<file path="config.mk">
export PLATFORM = ihp-sg13g2
export DESIGN_NAME = ae_cmd_rx_flat
export DESIGN_NICKNAME = d
export VERILOG_FILES = /design/src/rtl/ae_cmd_pkg.sv /design/src/rtl/ae_cmd_rx_if.sv /design/src/rtl/ae_cmd_fetch.sv /design/src/rtl/ae_cmd_rx.sv /design/src/flat_wrapper.sv
export SDC_FILE = /design/constraint.sdc
export NUM_CORES = 1
export LEC_CHECK = 0
export BUFFER_PORTS_ARGS = -buffer_cell sg13g2_buf_1
export CAP_MARGIN = 0
export CORE_MARGIN = 20
export CORE_UTILIZATION = 55
export DETAILED_ROUTE_END_ITERATION = 16
export GPL_TIMING_DRIVEN = 0
export PLACE_DENSITY = 0.78
export SYNTH_ARGS = -nofsm -noshare
export SYNTH_HDL_FRONTEND = slang
export SYNTH_SLANG_ARGS = --single-unit
export TNS_END_PERCENT = 5
</file>
<file path="constraint.sdc">
create_clock -name bus_clk -period 1.8 [get_ports bus_clk]
set_input_delay 0.36 -clock bus_clk [delete_from_list [all_inputs] [get_ports bus_clk]]
set_output_delay 0.36 -clock bus_clk [all_outputs]
set_load 0.01 [all_outputs]
</file>
<file path="src/rtl/ae_cmd_pkg.sv">
// rtl/ae_cmd_pkg.sv - shared constants, FSM encoding and legality helper for ae_cmd_rx
package ae_cmd_pkg;

   localparam logic [7:0] SYNC_BYTE = 8'hA5;

   localparam logic [7:0] OP_WRITE = 8'h01;
   localparam logic [7:0] OP_START = 8'h02;
   localparam logic [7:0] OP_STOP  = 8'h03;

   localparam logic [7:0] REG_DECIM = 8'd0;
   localparam logic [7:0] REG_CHEN  = 8'd1;
   localparam logic [7:0] REG_TH1   = 8'd2;
   localparam logic [7:0] REG_TH2   = 8'd3;

   localparam int SYNC_HI = 31;
   localparam int SYNC_LO = 24;
   localparam int OP_HI   = 23;
   localparam int OP_LO   = 16;
   localparam int ADDR_HI = 15;
   localparam int ADDR_LO = 8;
   localparam int LEN_HI  = 7;
   localparam int LEN_LO  = 0;

   typedef enum logic [2:0] {
      ST_HUNT,
      ST_PAYLOAD,
      ST_CHECK,
      ST_EXEC,
      ST_ERR
   } cmd_state_t;

   // Opcode/addr/len combinations that may change configuration.
   function automatic logic cmd_legal(input logic [7:0] op, input logic [7:0] addr,
                                      input logic [7:0] len);
      logic ok;
      ok = 1'b0;
      case (op)
         OP_WRITE:          ok = (len == 8'd1) && (addr <= REG_TH2);
         OP_START, OP_STOP: ok = (len == 8'd0);
         default:           ok = 1'b0;
      endcase
      return ok;
   endfunction

endpackage

</file>
<file path="src/rtl/ae_cmd_rx_if.sv">
// rtl/ae_cmd_rx_if.sv - command FIFO read port (master = reader, slave = FIFO)
interface ae_cmd_rx_if #(parameter int DATA_W = 32);
   logic              fifo_rd_en;
   logic [DATA_W-1:0] fifo_dout;
   logic              fifo_empty;

   modport master (output fifo_rd_en, input fifo_dout, input fifo_empty);
   modport slave  (input fifo_rd_en, output fifo_dout, output fifo_empty);
endinterface

</file>
<file path="src/rtl/ae_cmd_fetch.sv">
// rtl/ae_cmd_fetch.sv - single-outstanding FIFO read engine feeding the parser one word at a time
module ae_cmd_fetch (
   input  logic          bus_clk,
   input  logic          RESET,
   input  logic          wr_open,
   input  logic          need,
   ae_cmd_rx_if.master   fifo,
   output logic          word_valid,
   output logic [31:0]   word
);

   logic rd_pending;

   // fifo_dout is valid the cycle after the strobe, so a pending read blocks the next one.
   always_comb begin
      fifo.fifo_rd_en = !RESET && wr_open && need && !fifo.fifo_empty && !rd_pending;
   end

   always_ff @(posedge bus_clk) begin
      if (RESET) begin
         rd_pending <= 1'b0;
      end else begin
         rd_pending <= fifo.fifo_rd_en;
      end
   end

   assign word_valid = rd_pending && wr_open;
   assign word       = fifo.fifo_dout;

endmodule

</file>
<file path="src/rtl/ae_cmd_rx.sv">
// rtl/ae_cmd_rx.sv - command packet parser driving acquisition config; AE_CMD_CHECKSUM_EN adds XOR check word
module ae_cmd_rx
   import ae_cmd_pkg::*;
#(
   parameter int          DATA_W    = 32,
   parameter int          MAX_LEN   = 4,
   parameter logic [15:0] DECIM_RST = 16'd1,
   parameter int          ERR_W     = 8
) (
   input  logic             bus_clk,
   input  logic             RESET,
   input  logic             wr_open,
   ae_cmd_rx_if.master      fifo,
   output logic             acq_run,
   output logic [15:0]      decim,
   output logic [1:0]       ch_enable,
   output logic [13:0]      thresh1,
   output logic [13:0]      thresh2,
   output logic             cmd_ok,
   output logic             cmd_err,
   output logic [15:0]      cmd_count,
   output logic [ERR_W-1:0] err_count
);

   localparam logic [7:0] MAX_LEN_B = 8'(MAX_LEN);

   cmd_state_t        state_q, state_d;
   logic              word_valid;
   logic [DATA_W-1:0] word;
   logic              need, do_exec, do_err;
   logic [7:0]        op_q, addr_q, len_q, cnt_q;
   logic [DATA_W-1:0] pay0_q;
   logic              hdr_ok, last_pay;
   cmd_state_t        hdr_done, pay_done;
`ifdef AE_CMD_CHECKSUM_EN
   logic [DATA_W-1:0] csum_q;
`endif

   ae_cmd_fetch u_fetch (
      .bus_clk    (bus_clk),
      .RESET      (RESET),
      .wr_open    (wr_open),
      .need       (need),
      .fifo       (fifo),
      .word_valid (word_valid),
      .word       (word)
   );

   assign hdr_ok   = (word[SYNC_HI:SYNC_LO] == SYNC_BYTE) && (word[LEN_HI:LEN_LO] <= MAX_LEN_B);
   assign last_pay = (cnt_q == len_q - 8'd1);

`ifdef AE_CMD_CHECKSUM_EN
   assign hdr_done = ST_CHECK;
   assign pay_done = ST_CHECK;
`else
   // Legality is resolved on the final word's edge so EXEC/ERR already encodes the outcome.
   assign hdr_done = cmd_legal(word[OP_HI:OP_LO], word[ADDR_HI:ADDR_LO], 8'd0) ? ST_EXEC : ST_ERR;
   assign pay_done = cmd_legal(op_q, addr_q, len_q) ? ST_EXEC : ST_ERR;
`endif

   always_ff @(posedge bus_clk) begin
      if (RESET) state_q <= ST_HUNT;
      else       state_q <= state_d;
   end

   always_comb begin
      state_d = state_q;
      case (state_q)
         ST_HUNT:    if (word_valid && hdr_ok)
                        state_d = (word[LEN_HI:LEN_LO] == 8'd0) ? hdr_done : ST_PAYLOAD;
         ST_PAYLOAD: if (word_valid && last_pay) state_d = pay_done;
`ifdef AE_CMD_CHECKSUM_EN
         ST_CHECK:   if (word_valid)
                        state_d = (cmd_legal(op_q, addr_q, len_q) && (csum_q == word)) ? ST_EXEC : ST_ERR;
`endif
         default:    state_d = ST_HUNT;
      endcase
      if (!wr_open) state_d = ST_HUNT;
   end

   always_comb begin
      need    = (state_q == ST_HUNT) || (state_q == ST_PAYLOAD) || (state_q == ST_CHECK);
      do_exec = (state_q == ST_EXEC);
      do_err  = (state_q == ST_ERR) || ((state_q == ST_HUNT) && word_valid && !hdr_ok);
   end

   always_ff @(posedge bus_clk) begin
      if (RESET) begin
         op_q <= '0; addr_q <= '0; len_q <= '0; cnt_q <= '0; pay0_q <= '0;
`ifdef AE_CMD_CHECKSUM_EN
         csum_q <= '0;
`endif
         acq_run <= 1'b0; decim <= DECIM_RST; ch_enable <= 2'b11;
         thresh1 <= '0; thresh2 <= '0;
         cmd_ok <= 1'b0; cmd_err <= 1'b0; cmd_count <= '0; err_count <= '0;
      end else begin
         if ((state_q == ST_HUNT) && word_valid && hdr_ok) begin
            op_q   <= word[OP_HI:OP_LO];
            addr_q <= word[ADDR_HI:ADDR_LO];
            len_q  <= word[LEN_HI:LEN_LO];
            cnt_q  <= '0;
`ifdef AE_CMD_CHECKSUM_EN
            csum_q <= word;
`endif
         end
         if ((state_q == ST_PAYLOAD) && word_valid) begin
            if (cnt_q == 8'd0) pay0_q <= word;
            cnt_q <= cnt_q + 8'd1;
`ifdef AE_CMD_CHECKSUM_EN
            csum_q <= csum_q ^ word;
`endif
         end
         cmd_ok  <= do_exec;
         cmd_err <= do_err;
         if (do_exec) begin
            cmd_count <= cmd_count + 16'd1;
            case (op_q)
               OP_WRITE: case (addr_q)
                  REG_DECIM: decim     <= pay0_q[15:0];
                  REG_CHEN:  ch_enable <= pay0_q[1:0];
                  REG_TH1:   thresh1   <= pay0_q[13:0];
                  default:   thresh2   <= pay0_q[13:0];
               endcase
               OP_START: acq_run <= 1'b1;
               default:  acq_run <= 1'b0;
            endcase
         end
         if (do_err && (err_count != {ERR_W{1'b1}})) err_count <= err_count + 1'b1;
      end
   end

endmodule

</file>
<file path="src/flat_wrapper.sv">
// flat-port wrapper written by rule: the top's interface ports become plain ports
module ae_cmd_rx_flat import ae_cmd_pkg::*;
#(
   parameter int          DATA_W    = 32,
   parameter int          MAX_LEN   = 4,
   parameter logic [15:0] DECIM_RST = 16'd1,
   parameter int          ERR_W     = 8
)
  (bus_clk, RESET, wr_open, acq_run, decim, ch_enable, thresh1, thresh2, cmd_ok, cmd_err, cmd_count, err_count, fifo_fifo_rd_en, fifo_fifo_dout, fifo_fifo_empty);
  ae_cmd_rx_if #(.DATA_W(DATA_W)) fifo_i ();
  input  logic bus_clk;
  input  logic RESET;
  input  logic wr_open;
  output logic acq_run;
  output logic [15:0] decim;
  output logic [1:0] ch_enable;
  output logic [13:0] thresh1;
  output logic [13:0] thresh2;
  output logic cmd_ok;
  output logic cmd_err;
  output logic [15:0] cmd_count;
  output logic [ERR_W-1:0] err_count;
  output wire logic [$bits(fifo_i.fifo_rd_en)-1:0] fifo_fifo_rd_en;
  input wire logic [$bits(fifo_i.fifo_dout)-1:0] fifo_fifo_dout;
  input wire logic [$bits(fifo_i.fifo_empty)-1:0] fifo_fifo_empty;
  assign fifo_fifo_rd_en = fifo_i.fifo_rd_en;
  assign fifo_i.fifo_dout = fifo_fifo_dout;
  assign fifo_i.fifo_empty = fifo_fifo_empty;
  ae_cmd_rx #(.DATA_W(DATA_W), .MAX_LEN(MAX_LEN), .DECIM_RST(DECIM_RST), .ERR_W(ERR_W)) u_core (.bus_clk(bus_clk), .RESET(RESET), .wr_open(wr_open), .fifo(fifo_i), .acq_run(acq_run), .decim(decim), .ch_enable(ch_enable), .thresh1(thresh1), .thresh2(thresh2), .cmd_ok(cmd_ok), .cmd_err(cmd_err), .cmd_count(cmd_count), .err_count(err_count));
endmodule
</file>
==> flow_summary.json, run 1 <==
{
  "drc": 0,
  "taps": 0,
  "fmax_mhz": 579,
  "path_cells": "buf_16 -> buf_8 -> nand3b_1 -> buf_4 -> nand3b_1 -> buf_1 -> nor4_2 -> nand2b_1 -> buf_4 -> buf_8 -> buf_2 -> nand2_1 -> a21oi_2",
  "vias_per_cell": 5.57,
  "clock_latency_ns": 0.36,
  "cp.arrival_ns": 1.96,
  "r2r_end": "u_core.decim[14]$_SDFFE_PP0P_",
  "p_leak_nw": 431,
  "ys.flop_type": "dfrbpq_1",
  "yosysSeqAreaShare": 0.544,
  "ys_types": 35,
  "hold_start": "fifo_fifo_empty",
  "setup_viol": 0,
  "r2r_start": "u_core.state_q[2]$_SDFFE_PP0P_",
  "fanout_violations": 1,
  "start_util": 0.564,
  "drive_above_1_share": 0.112,
  "grt_remaining_overflow": 0,
  "drt_iter0_drc": 366,
  "max_stage_delay_ns": 0.20,
  "final.setup.tns_ns": 0,
  "io_buffers": 109,
  "violations": "max-fanout violations",
  "hold_viol_final": 0,
  "ios": 110,
  "wire_per_inst_microns": 25.2,
  "crit_path_max_fanout": 8,
  "hold_buffers": 0,
  "min_period_ns": 1.73,
  "slew-limit-headroom": 0.848,
  "vias": 5408,
  "rsz0062_at_grt": "true",
  "ys_ff_latch": 125,
  "syn_to_final_growth_pct": 31.3,
  "synth_cells": 652,
  "rows": 37,
  "cts_buffer_depth": 3,
  "numCtsBuffers": 49,
  "cts_sinks": 125,
  "status": "complete, but fails checks",
  "yosysWarnings": 1,
  "drtPass1Iterations": 4,
  "grt_max_degree": 17,
  "finClkSkew_ns": 0.00610,
  "grt_pass1_wl_microns": 37800,
  "power_density_nw_per_um2": 512,
  "ant_nets": 0,
  "r2r_cells": 13,
  "worst_pin_slew_ns": 0.381,
  "antennaDiodeCount": 0,
  "cts-root-buf": "buf_8",
  "critPathKind": "flip-flop to flip-flop",
  "gr-usage-all-layers": 0.0991,
  "die_height_microns": 183,
  "cp.required_ns": 2.03,
  "syn_area_sq_um": 11300,
  "startpoint_type": "flip-flop",
  "power_mw": 7.56,
  "cap_violations": 0,
  "path_clk_slew_ns": 0.02,
  "dieArea_sq_um": 33500,
  "post-dp-hpwl_microns": 18900,
  "drt_wl_total_microns": 24500,
  "grt_pass1_vias": 5441,
  "die_w_microns": 183,
  "gp_congestion": 0.505,
  "path_delay_family": "buffers and inverters",
  "ir_drop_mv": 9.05,
  "coreArea_sq_um": 19900,
  "drv_slew": 0,
  "holdPathStages": 2,
  "min_to": "u_core.u_fetch.rd_pending$_SDFF_PP0_",
  "setup.reg_to_reg.worst_slack_ns": 0.07,
  "cpMaxStageDelayCell": "nand3b_1",
  "cp.buffers_inverters": 7,
  "hp-class": "primary input to flip-flop",
  "period_share": 0.960,
  "cp-end-kind": "flip-flop",
  "nets": 1006,
  "antenna_found_initial": 0,
  "avgSynthCellArea_sq_um": 17.3,
  "cts_tree": "done",
  "htreeDepth": 5
}
==> flip-flops by register name, indices dropped and copies added, names as in the netlist <==
| name | flops |
|---|---|
| u_core.cmd_ok | 1 |
| u_core.op_q | 8 |
| u_core.cmd_count | 16 |
| u_core.addr_q | 8 |
| u_core.cnt_q | 8 |
| u_core.thresh1 | 14 |
| u_core.decim | 16 |
| u_core.acq_run | 1 |
| u_core.err_count | 8 |
| u_core.ch_enable | 2 |
| u_core.state_q | 3 |
| u_core.u_fetch.rd_pending | 1 |
| u_core.pay0_q | 16 |
| u_core.len_q | 8 |
| u_core.thresh2 | 14 |
| u_core.cmd_err | 1 |
==> worst max-delay path by stage <==
| stage | endpoint | slack [ns] | start | cells past startpoint |
|---|---|---|---|---|
| 2_1_floorplan | u_core.addr_q[7]$_SDFFE_PP0P_ | 0.37 | fifo_fifo_dout[4] | 9 |
| 3_3_place_gp | u_core.addr_q[5]$_SDFFE_PP0P_ | 0.03 | fifo_fifo_dout[4] | 10 |
| 3_5_place_dp | u_core.op_q[7]$_SDFFE_PP0P_ | -0.19 | fifo_fifo_dout[4] | 12 |
| 4_1_cts | u_core.thresh1[13]$_SDFFE_PP0P_ | 0.02 | u_core.state_q[2]$_SDFFE_PP0P_ | 12 |
| 5_1_grt | u_core.decim[14]$_SDFFE_PP0P_ | -0.01 | u_core.state_q[2]$_SDFFE_PP0P_ | 13 |
| 6_report | u_core.decim[14]$_SDFFE_PP0P_ | 0.07 | u_core.state_q[2]$_SDFFE_PP0P_ | 13 |
==> cells in the final DEF, fill, tap and decap left out, drive strengths merged <==
| master | instances |
|---|---|
| buf | 239 |
| nand2 | 145 |
| tiehi | 125 |
| dfrbpq | 125 |
| a21oi | 77 |
| nor2 | 50 |
| nor4 | 25 |
| nor2b | 23 |
| mux2 | 19 |
| nor3 | 19 |
| and2 | 15 |
| xnor2 | 15 |
| inv | 15 |
| xor2 | 11 |
| nand2b | 10 |
| o21ai | 10 |
| nand3 | 10 |
| nand4 | 9 |
| nand3b | 6 |
| and3 | 5 |
| or2 | 5 |
| and4 | 3 |
| a21o | 3 |
| or3 | 2 |
| or4 | 2 |
| a22oi | 2 |
| a221oi | 1 |
==> cells in the mapped netlist, types with 5 or more instances <==
library cell  count  area [sq um]
a21oi_1          67           608
a21oi_2          10           145
and2_1           15           136
and3_1            5          63.5
buf_1            26           189
buf_2            10          90.7
buf_8             8           189
dfrbpq_1        125          6120
inv_1            12          65.3
mux2_1           19           345
nand2_1         134           973
nand2_2          11           120
nand2b_1         10          90.7
nand3_1          10          90.7
nand3b_1          6          76.2
nand4_1           9          98.0
nor2_1           50           363
nor2b_1          22           200
nor3_1           19           172
nor4_1           19           207
nor4_2            6           131
o21ai_1          10          90.7
or2_1             5          45.4
xnor2_1          15           218
xor2_1           11           160
==> cells by family (layout without fill, tap and decap cells) <==
logic type / after synthesis / after routing / synth area share
muxes: 19 / 19 / 0.0306
buffers and inverters: 59 / 254 / 0.0540
AOI/OAI and AO/OA: 93 / 93 / 0.0816
DFF: 125 / 125 / 0.544
other: 1 / 125 / 0.000645
and+or+nand+nor: 329 / 329 / 0.256
xor gates and xnor gates: 26 / 26 / 0.0335
==> where the power goes <==
group	total, mW	internal [mW]	switching, mW
Combinational	0.122	0.0294	0.0928
Sequential	3.76	3.76	0.00174
Clock	3.68	2.63	1.04
Total	7.56	6.42	1.14
==> cell type report <==
cell class / count / area, sq um
clock buffer: 49 / 1500
multi-input combinational: 467 / 4530
timing repair buffer: 143 / 1070
buffer: 47 / 548
clock inverter: 3 / 16.3
sequential: 125 / 6130
fill: 826 / 5170
tie: 125 / 907
inverter: 12 / 67.1
==> stage by stage <==
stage               worst slack (ns)  utilization  instances  instance area, sq um  hold slack [ns]
global placement              0.0285        0.649        885                 12900            0.281
global route                 -0.0147        0.741        971                 14800            0.149
CTS                           0.0167        0.739        970                 14700            0.128
detailed placement            -0.193        0.659        912                 13100            0.286
floorplan                      0.366            -        776                 12200            0.273
finish                        0.0720        0.741        971                 14800            0.145
==> per-layer routing <==
layer | vias up | global-route usage | wire length (microns)
Metal2 | 2450 | 0.264 | 13800
Metal1 | 2814 | - | -
Metal3 | 144 | 0.144 | 10000
Metal5 | - | 0 | 0
Metal4 | 0 | 0.00255 | 684
==> timing repair <==
action	4_1_cts	5_1_grt
gates resized for setup	6	9
setup buffers	6	1
pin swaps	0	2
endpoints found under the setup margin	24	31
Note: power is estimated with default switching activity, not from simulation.
==> inputs of run 2 (changes only) <==
CTS_BUF_LIST = sg13g2_buf_16   (was default)
==> flow_summary.json, run 2 (synthesis gave the netlist of run 1 again) <==
{
  "status": "complete, but fails checks",
  "violations": "max-fanout violations",
  "hold_buffers": 0,
  "antenna_found_initial": 0,
  "post_dp_cell_area_sq_um": 13100,
  "cp.arrival_ns": 1.86,
  "metal4WireLength_microns": 980,
  "drv_slew": 0,
  "drt_iter0_drc": 338,
  "r2r_start": "u_core.state_q[2]$_SDFFE_PP0P_",
  "ios": 110,
  "period_share": 0.940,
  "reg_top3": "u_core.cmd_count x16, u_core.decim x16, u_core.pay0_q x16",
  "p_comb_frac": 0.014,
  "final_cell_mix": "buf_1 (160), nand2_1 (133), dfrbpq_1 (125), tiehi (125), a21oi_1 (66)",
  "start_util": 0.564,
  "clock_power_share": 0.574,
  "p_leak_nw": 415,
  "use_metal4": 0.00350,
  "cts_sinks": 125,
  "power_mw": 9.12,
  "nets": 1005,
  "cts_tree": "done",
  "drc": 0,
  "cp.required_ns": 1.97,
  "drt_wl_total_microns": 25900,
  "seq_power_share": 0.413,
  "slew-limit-headroom": 0.844,
  "top_usage_layer": "Metal2",
  "p_int_mw": 7.73,
  "fin_ws_ns": 0.107,
  "cts_buffer_depth": 3,
  "vias_per_cell": 5.65,
  "place_ws_ns": -0.193,
  "setup_viol": 0,
  "htreeDepth": 5,
  "critPathKind": "flip-flop to flip-flop",
  "numCtsBuffers": 49,
  "path_clk_slew_ns": 0.02,
  "gp_congestion": 0.505,
  "max_stage_delay_ns": 0.23,
  "hold_viol_final": 0,
  "postLayoutCoreUtil": 0.777,
  "die_height_microns": 183,
  "startpoint_type": "flip-flop",
  "dieArea_sq_um": 33500,
  "setup.reg_to_reg.worst_slack_ns": 0.11,
  "coreArea_sq_um": 19900,
  "grt_max_degree": 17,
  "final_common_cell": "buf_1",
  "grt_remaining_overflow": 0,
  "cp-end-kind": "flip-flop",
  "cpMaxStageDelayCell": "nor3_1",
  "fmax_mhz": 591,
  "cap_violations": 0,
  "gr-usage-all-layers": 0.105,
  "routed-wl-metal3_microns": 10200,
  "finalInstanceArea_sq_um": 15500,
  "path_delay_family": "simple AND/OR/NAND/NOR gates",
  "hold_start": "fifo_fifo_empty",
  "rsz0062_at_grt": "true",
  "clock_latency_ns": 0.29,
  "crit_top_cell": "buf_4",
  "power_switching_mw": 1.39,
  "cts-root-buf": "buf_16",
  "grt_pass1_wl_microns": 39300,
  "ir_drop_mv": 6.22,
  "drive_above_1_share": 0.113,
  "vias": 5482,
  "finClkSkew_ns": 0.0102,
  "grt_use_metal3": 0.147,
  "die_w_microns": 183,
  "worst_pin_slew_ns": 0.391,
  "switching_share": 0.152,
  "ant_nets": 0,
  "cp.buffers_inverters": 5,
  "cp-startpoint": "u_core.state_q[2]$_SDFFE_PP0P_",
  "syn_to_final_growth_pct": 37.7,
  "post-dp-hpwl_microns": 18900,
  "fanout_violations": 1,
  "hp-class": "primary input to flip-flop",
  "io_buffers": 109,
  "crit_path_max_fanout": 8,
  "path_cells": "buf_16 -> buf_4 -> nand3b_1 -> buf_4 -> buf_1 -> or4_1 -> buf_2 -> nor3_1 -> and3_1 -> xnor2_1 -> nor2_1",
  "wire_per_inst_microns": 26.6,
  "power_density_nw_per_um2": 588,
  "metal2Wirelength_microns": 14600,
  "use_metal2": 0.285,
  "grt_pass1_vias": 5446,
  "min_period_ns": 1.69,
  "drtPass1Iterations": 5,
  "antennaDiodeCount": 0,
  "taps": 0,
  "rows": 37
}
==> run 2: layout make-up <==
cell class | instances | area (sq um)
sequential | 125 | 6120
multi-input combinational | 467 | 4540
fill | 738 | 4440
clock buffer | 49 | 2220
timing repair buffer | 143 | 1090
tie | 125 | 907
buffer | 46 | 539
inverter | 12 | 65.3
clock inverter | 3 | 16.3
==> run 2: final timing paths <==
check,end,cells past startpoint
worst max-delay path,u_core.cmd_count[11]$_SDFFE_PP0P_,11
worst min register to register,u_core.decim[2]$_SDFFE_PP0P_,2
worst max register to register,u_core.cmd_count[11]$_SDFFE_PP0P_,11
worst min-delay path,u_core.u_fetch.rd_pending$_SDFF_PP0_,2
==> run 2: worst register-to-register path, stage by stage, from the launching register on <==
cell,delay [ns]
dfrbpq_1,0.20
buf_16,0.09
buf_4,0.09
nand3b_1,0.13
buf_4,0.10
buf_1,0.10
or4_1,0.19
buf_2,0.10
nor3_1,0.23
and3_1,0.20
xnor2_1,0.10
nor2_1,0.05
==> run 2: metal layers <==
layer   share of wire  vias up
Metal4          0.038        2
Metal1              -     2793
Metal3           0.40      175
Metal2           0.57     2512
Metal5        0.00035        -
==> run 2: power by group through the flow <==
stage / Combinational, mW / Sequential, mW / Clock [mW]
final: 0.124 / 3.76 / 5.23
after global routing: 0.139 / 3.76 / 5.37
after CTS: 0.116 / 3.76 / 5.24
after detailed placement: 0.115 / 3.79 / 0
after global placement: 0.103 / 3.79 / 0
after floorplan: 0.0603 / 3.79 / 0
==> run 2: through the flow <==
| step | instances | hold WS (ns) | setup TNS, ns |
|---|---|---|---|
| finish | 970 | 0.218 | 0 |
| global route | 970 | 0.213 | 0 |
| CTS | 968 | 0.194 | 0 |
| detailed placement | 912 | 0.286 | -4.14 |
| global placement | 885 | 0.281 | 0 |
| floorplan | 776 | 0.273 | 0 |
==> run 2: what timing repair did <==
item | 4_1_cts | 5_1_grt
setup buffers | 4 | 3
pin swaps | 0 | 5
resized for setup | 7 | 12
endpoints found under the setup margin | 25 | 45
==> inputs of run 3 (changes only) <==
SYNTH_HIERARCHICAL = 1   (was default)
==> flow_summary.json, run 3 <==
{
  "ir_drop_mv": 4.84,
  "yosysTopAreaCell": "dfrbpq_1",
  "vias_per_cell": 5.66,
  "ant_nets": 0,
  "max_stage_delay_ns": 0.21,
  "nets": 985,
  "hold_start": "fifo_fifo_empty",
  "rows": 37,
  "fanout_violations": 1,
  "avgSynthCellArea_sq_um": 17.0,
  "synth_comb_area_leader": "simple AND/OR/NAND/NOR gates",
  "drv_slew": 0,
  "clock_latency_ns": 0.29,
  "syn_to_final_growth_pct": 35.1,
  "synthMostInstantiatedCell": "dfrbpq_1",
  "min_period_ns": 1.73,
  "die_w_microns": 183,
  "p_leak_nw": 419,
  "cts_buffer_depth": 3,
  "antenna_found_initial": 0,
  "taps": 0,
  "synth_compound_area_frac": 0.0803,
  "cts_tree": "done",
  "htreeDepth": 5,
  "ys_ff_latch": 125,
  "path_cells": "buf_1 -> nor4_2 -> buf_2 -> and2_1 -> nand4_1 -> or4_1 -> buf_2 -> buf_2 -> buf_4 -> buf_1 -> nand2_1 -> a21oi_1",
  "gp_congestion": 0.560,
  "drt_wl_total_microns": 25000,
  "post_dp_cell_area_sq_um": 12900,
  "path_clk_slew_ns": 0.02,
  "ios": 110,
  "finClkSkew_ns": 0.00720,
  "synth_common_cells": "dfrbpq_1 (125), nand2_1 (119), a21oi_1 (71)",
  "r2r_cells": 11,
  "cts_sinks": 125,
  "hp-class": "primary input to flip-flop",
  "hold_buffers": 0,
  "multiInputGateArea_sq_um": 4500,
  "crit_path_max_fanout": 8,
  "muxShareOfSynthArea": 0.0546,
  "cp.arrival_ns": 1.88,
  "drc": 0,
  "grt_max_degree": 17,
  "cap_violations": 0,
  "period_share": 0.960,
  "critPathKind": "primary input to flip-flop",
  "cp-end-kind": "flip-flop",
  "hold_viol_final": 0,
  "yosysSeqAreaShare": 0.542,
  "reg_top3": "u_core/cmd_count x16, u_core/decim x16, u_core/pay0_q x16",
  "start_util": 0.565,
  "synth.area.top_cells": "dfrbpq_1 (54%), nand2_1 (7.6%), a21oi_1 (5.7%)",
  "final_common_cell": "buf_1",
  "synth_xor_area_frac": 0.0308,
  "worst_pin_slew_ns": 0.363,
  "cts-root-buf": "buf_16",
  "final.setup.tns_ns": 0,
  "holdPathStages": 2,
  "cp.required_ns": 1.96,
  "setup.reg_to_reg.worst_slack_ns": 0.15,
  "coreArea_sq_um": 20000,
  "grt_pass1_vias": 5414,
  "wire_per_inst_microns": 26.3,
  "setup_viol": 0,
  "syn_area_sq_um": 11300,
  "cpMaxStageDelayCell": "or4_1",
  "use_metal4": 0.000941,
  "hold_ws_ns": 0.246,
  "dieArea_sq_um": 33600,
  "ys_types": 32,
  "top_usage_layer": "Metal2",
  "numCtsBuffers": 49,
  "fmax_mhz": 579,
  "slew-limit-headroom": 0.855,
  "synth_top_area_share": 0.542,
  "synth_cells": 664,
  "path_delay_family": "buffers and inverters",
  "final_cell_mix": "buf_1 (164), dfrbpq_1 (125), tiehi (125)",
  "crit_top_cell": "buf_2",
  "post-dp-hpwl_microns": 17900,
  "gr-usage-all-layers": 0.0997,
  "drive_above_1_share": 0.0853,
  "grt_pass1_wl_microns": 38200,
  "fill_cells": 805,
  "drt_iter0_drc": 331,
  "finalInstanceArea_sq_um": 15300,
  "r2r_end": "u_core/thresh1[5]$_SDFFE_PP0P_",
  "yosys.area_share.simple": 0.231,
  "ys.flop_type": "dfrbpq_1",
  "drtPass1Iterations": 5,
  "die_height_microns": 183,
  "regArea_sq_um": 6120,
  "min_to": "u_core/u_fetch/rd_pending$_SDFF_PP0_",
  "cp.buffers_inverters": 6,
  "power_density_nw_per_um2": 598,
  "startpoint_type": "primary input",
  "grt_use_metal3": 0.149,
  "vias": 5377,
  "grt_remaining_overflow": 0,
  "yosysWarnings": 5,
  "antennaDiodeCount": 0,
  "status": "complete, but fails checks",
  "r2r_start": "u_core/state_q[1]$_SDFFE_PP0P_",
  "use_metal2": 0.263,
  "violations": "max-fanout violations",
  "io_buffers": 77
}
-- run 3: cell types whose count changed after synthesis, sizes merged, moves of 5 or more --
cell / previous run / this run
a21oi: 77 / 71
nor2b: 23 / 37
buf: 47 / 75
nor3: 19 / 9
nor2: 50 / 40
mux2: 19 / 34
a21o: 3 / 8
nor4: 25 / 14
xnor2: 15 / 10
nand3: 10 / 17
nand2: 145 / 120
-- run 3: layout make-up --
cell class | count | area share
Clock buffer | 49 | 0.146
Sequential cell | 125 | 0.401
Clock inverter | 3 | 0.00107
Inverter | 12 | 0.00428
Buffer | 75 | 0.0401
Tie cell | 125 | 0.0594
Timing Repair Buffer | 111 | 0.0537
Multi-Input combinational cell | 450 | 0.295
-- run 3: timing repair --
item / CTS / global route
pin swaps: 0 / 3
endpoints found under the hold margin: 0 / 0
cloned: 0 / 0
endpoints found under the setup margin: 26 / 37
resized for setup: 3 / 5
setup buffers: 0 / 8
-- run 3: metal layers --
layer | part of all wire | up-vias | wire length [microns]
Metal1 | - | 2737 | -
Metal2 | 0.55 | 2505 | 13800
Metal3 | 0.42 | 133 | 10400
Metal4 | 0.032 | 2 | 792
Metal5 | 0.0016 | - | 41
-- run 3: metrics by stage --
| stage | utilization | power (mW) | cells | worst slack (ns) |
|---|---|---|---|---|
| 3_5_place_dp | 0.647 | 3.90 | 890 | -0.425 |
| 2_1_floorplan | - | 3.86 | 787 | 0.300 |
| 5_1_grt | 0.763 | 9.30 | 950 | -0.0124 |
| 4_1_cts | 0.759 | 9.12 | 942 | -0.0130 |
| 3_3_place_gp | 0.637 | 3.89 | 864 | -0.0819 |
| 6_report | 0.763 | 9.12 | 950 | 0.0723 |
-- run 3: kinds of logic after synthesis --
kind of cell,Yosys count
other cells,2
simple gates,296
mux,34
buf+inv,87
compound gates,96
xor+xnor,24
flops,125
-- run 3: worst max-delay path by stage --
stage,startpoint,endpoint,slack (ns),depth (start not counted)
6_report,fifo_fifo_dout[4],u_core/op_q[5]$_SDFFE_PP0P_,0.07,12
5_1_grt,fifo_fifo_dout[4],u_core/op_q[5]$_SDFFE_PP0P_,-0.01,12
4_1_cts,u_core/state_q[1]$_SDFFE_PP0P_,u_core/decim[11]$_SDFFE_PP0P_,-0.01,10
3_5_place_dp,fifo_fifo_dout[4],u_core/op_q[5]$_SDFFE_PP0P_,-0.42,11
3_3_place_gp,fifo_fifo_dout[4],u_core/op_q[4]$_SDFFE_PP0P_,-0.08,9
2_1_floorplan,fifo_fifo_dout[4],u_core/addr_q[4]$_SDFFE_PP0P_,0.30,9
-- run 3: report_power, final --
group	switching [mW]	total, mW	internal, mW
clock network	1.30	5.24	3.94
logic	0.0962	0.123	0.0264
registers	0.00145	3.76	3.76
total	1.39	9.12	7.73
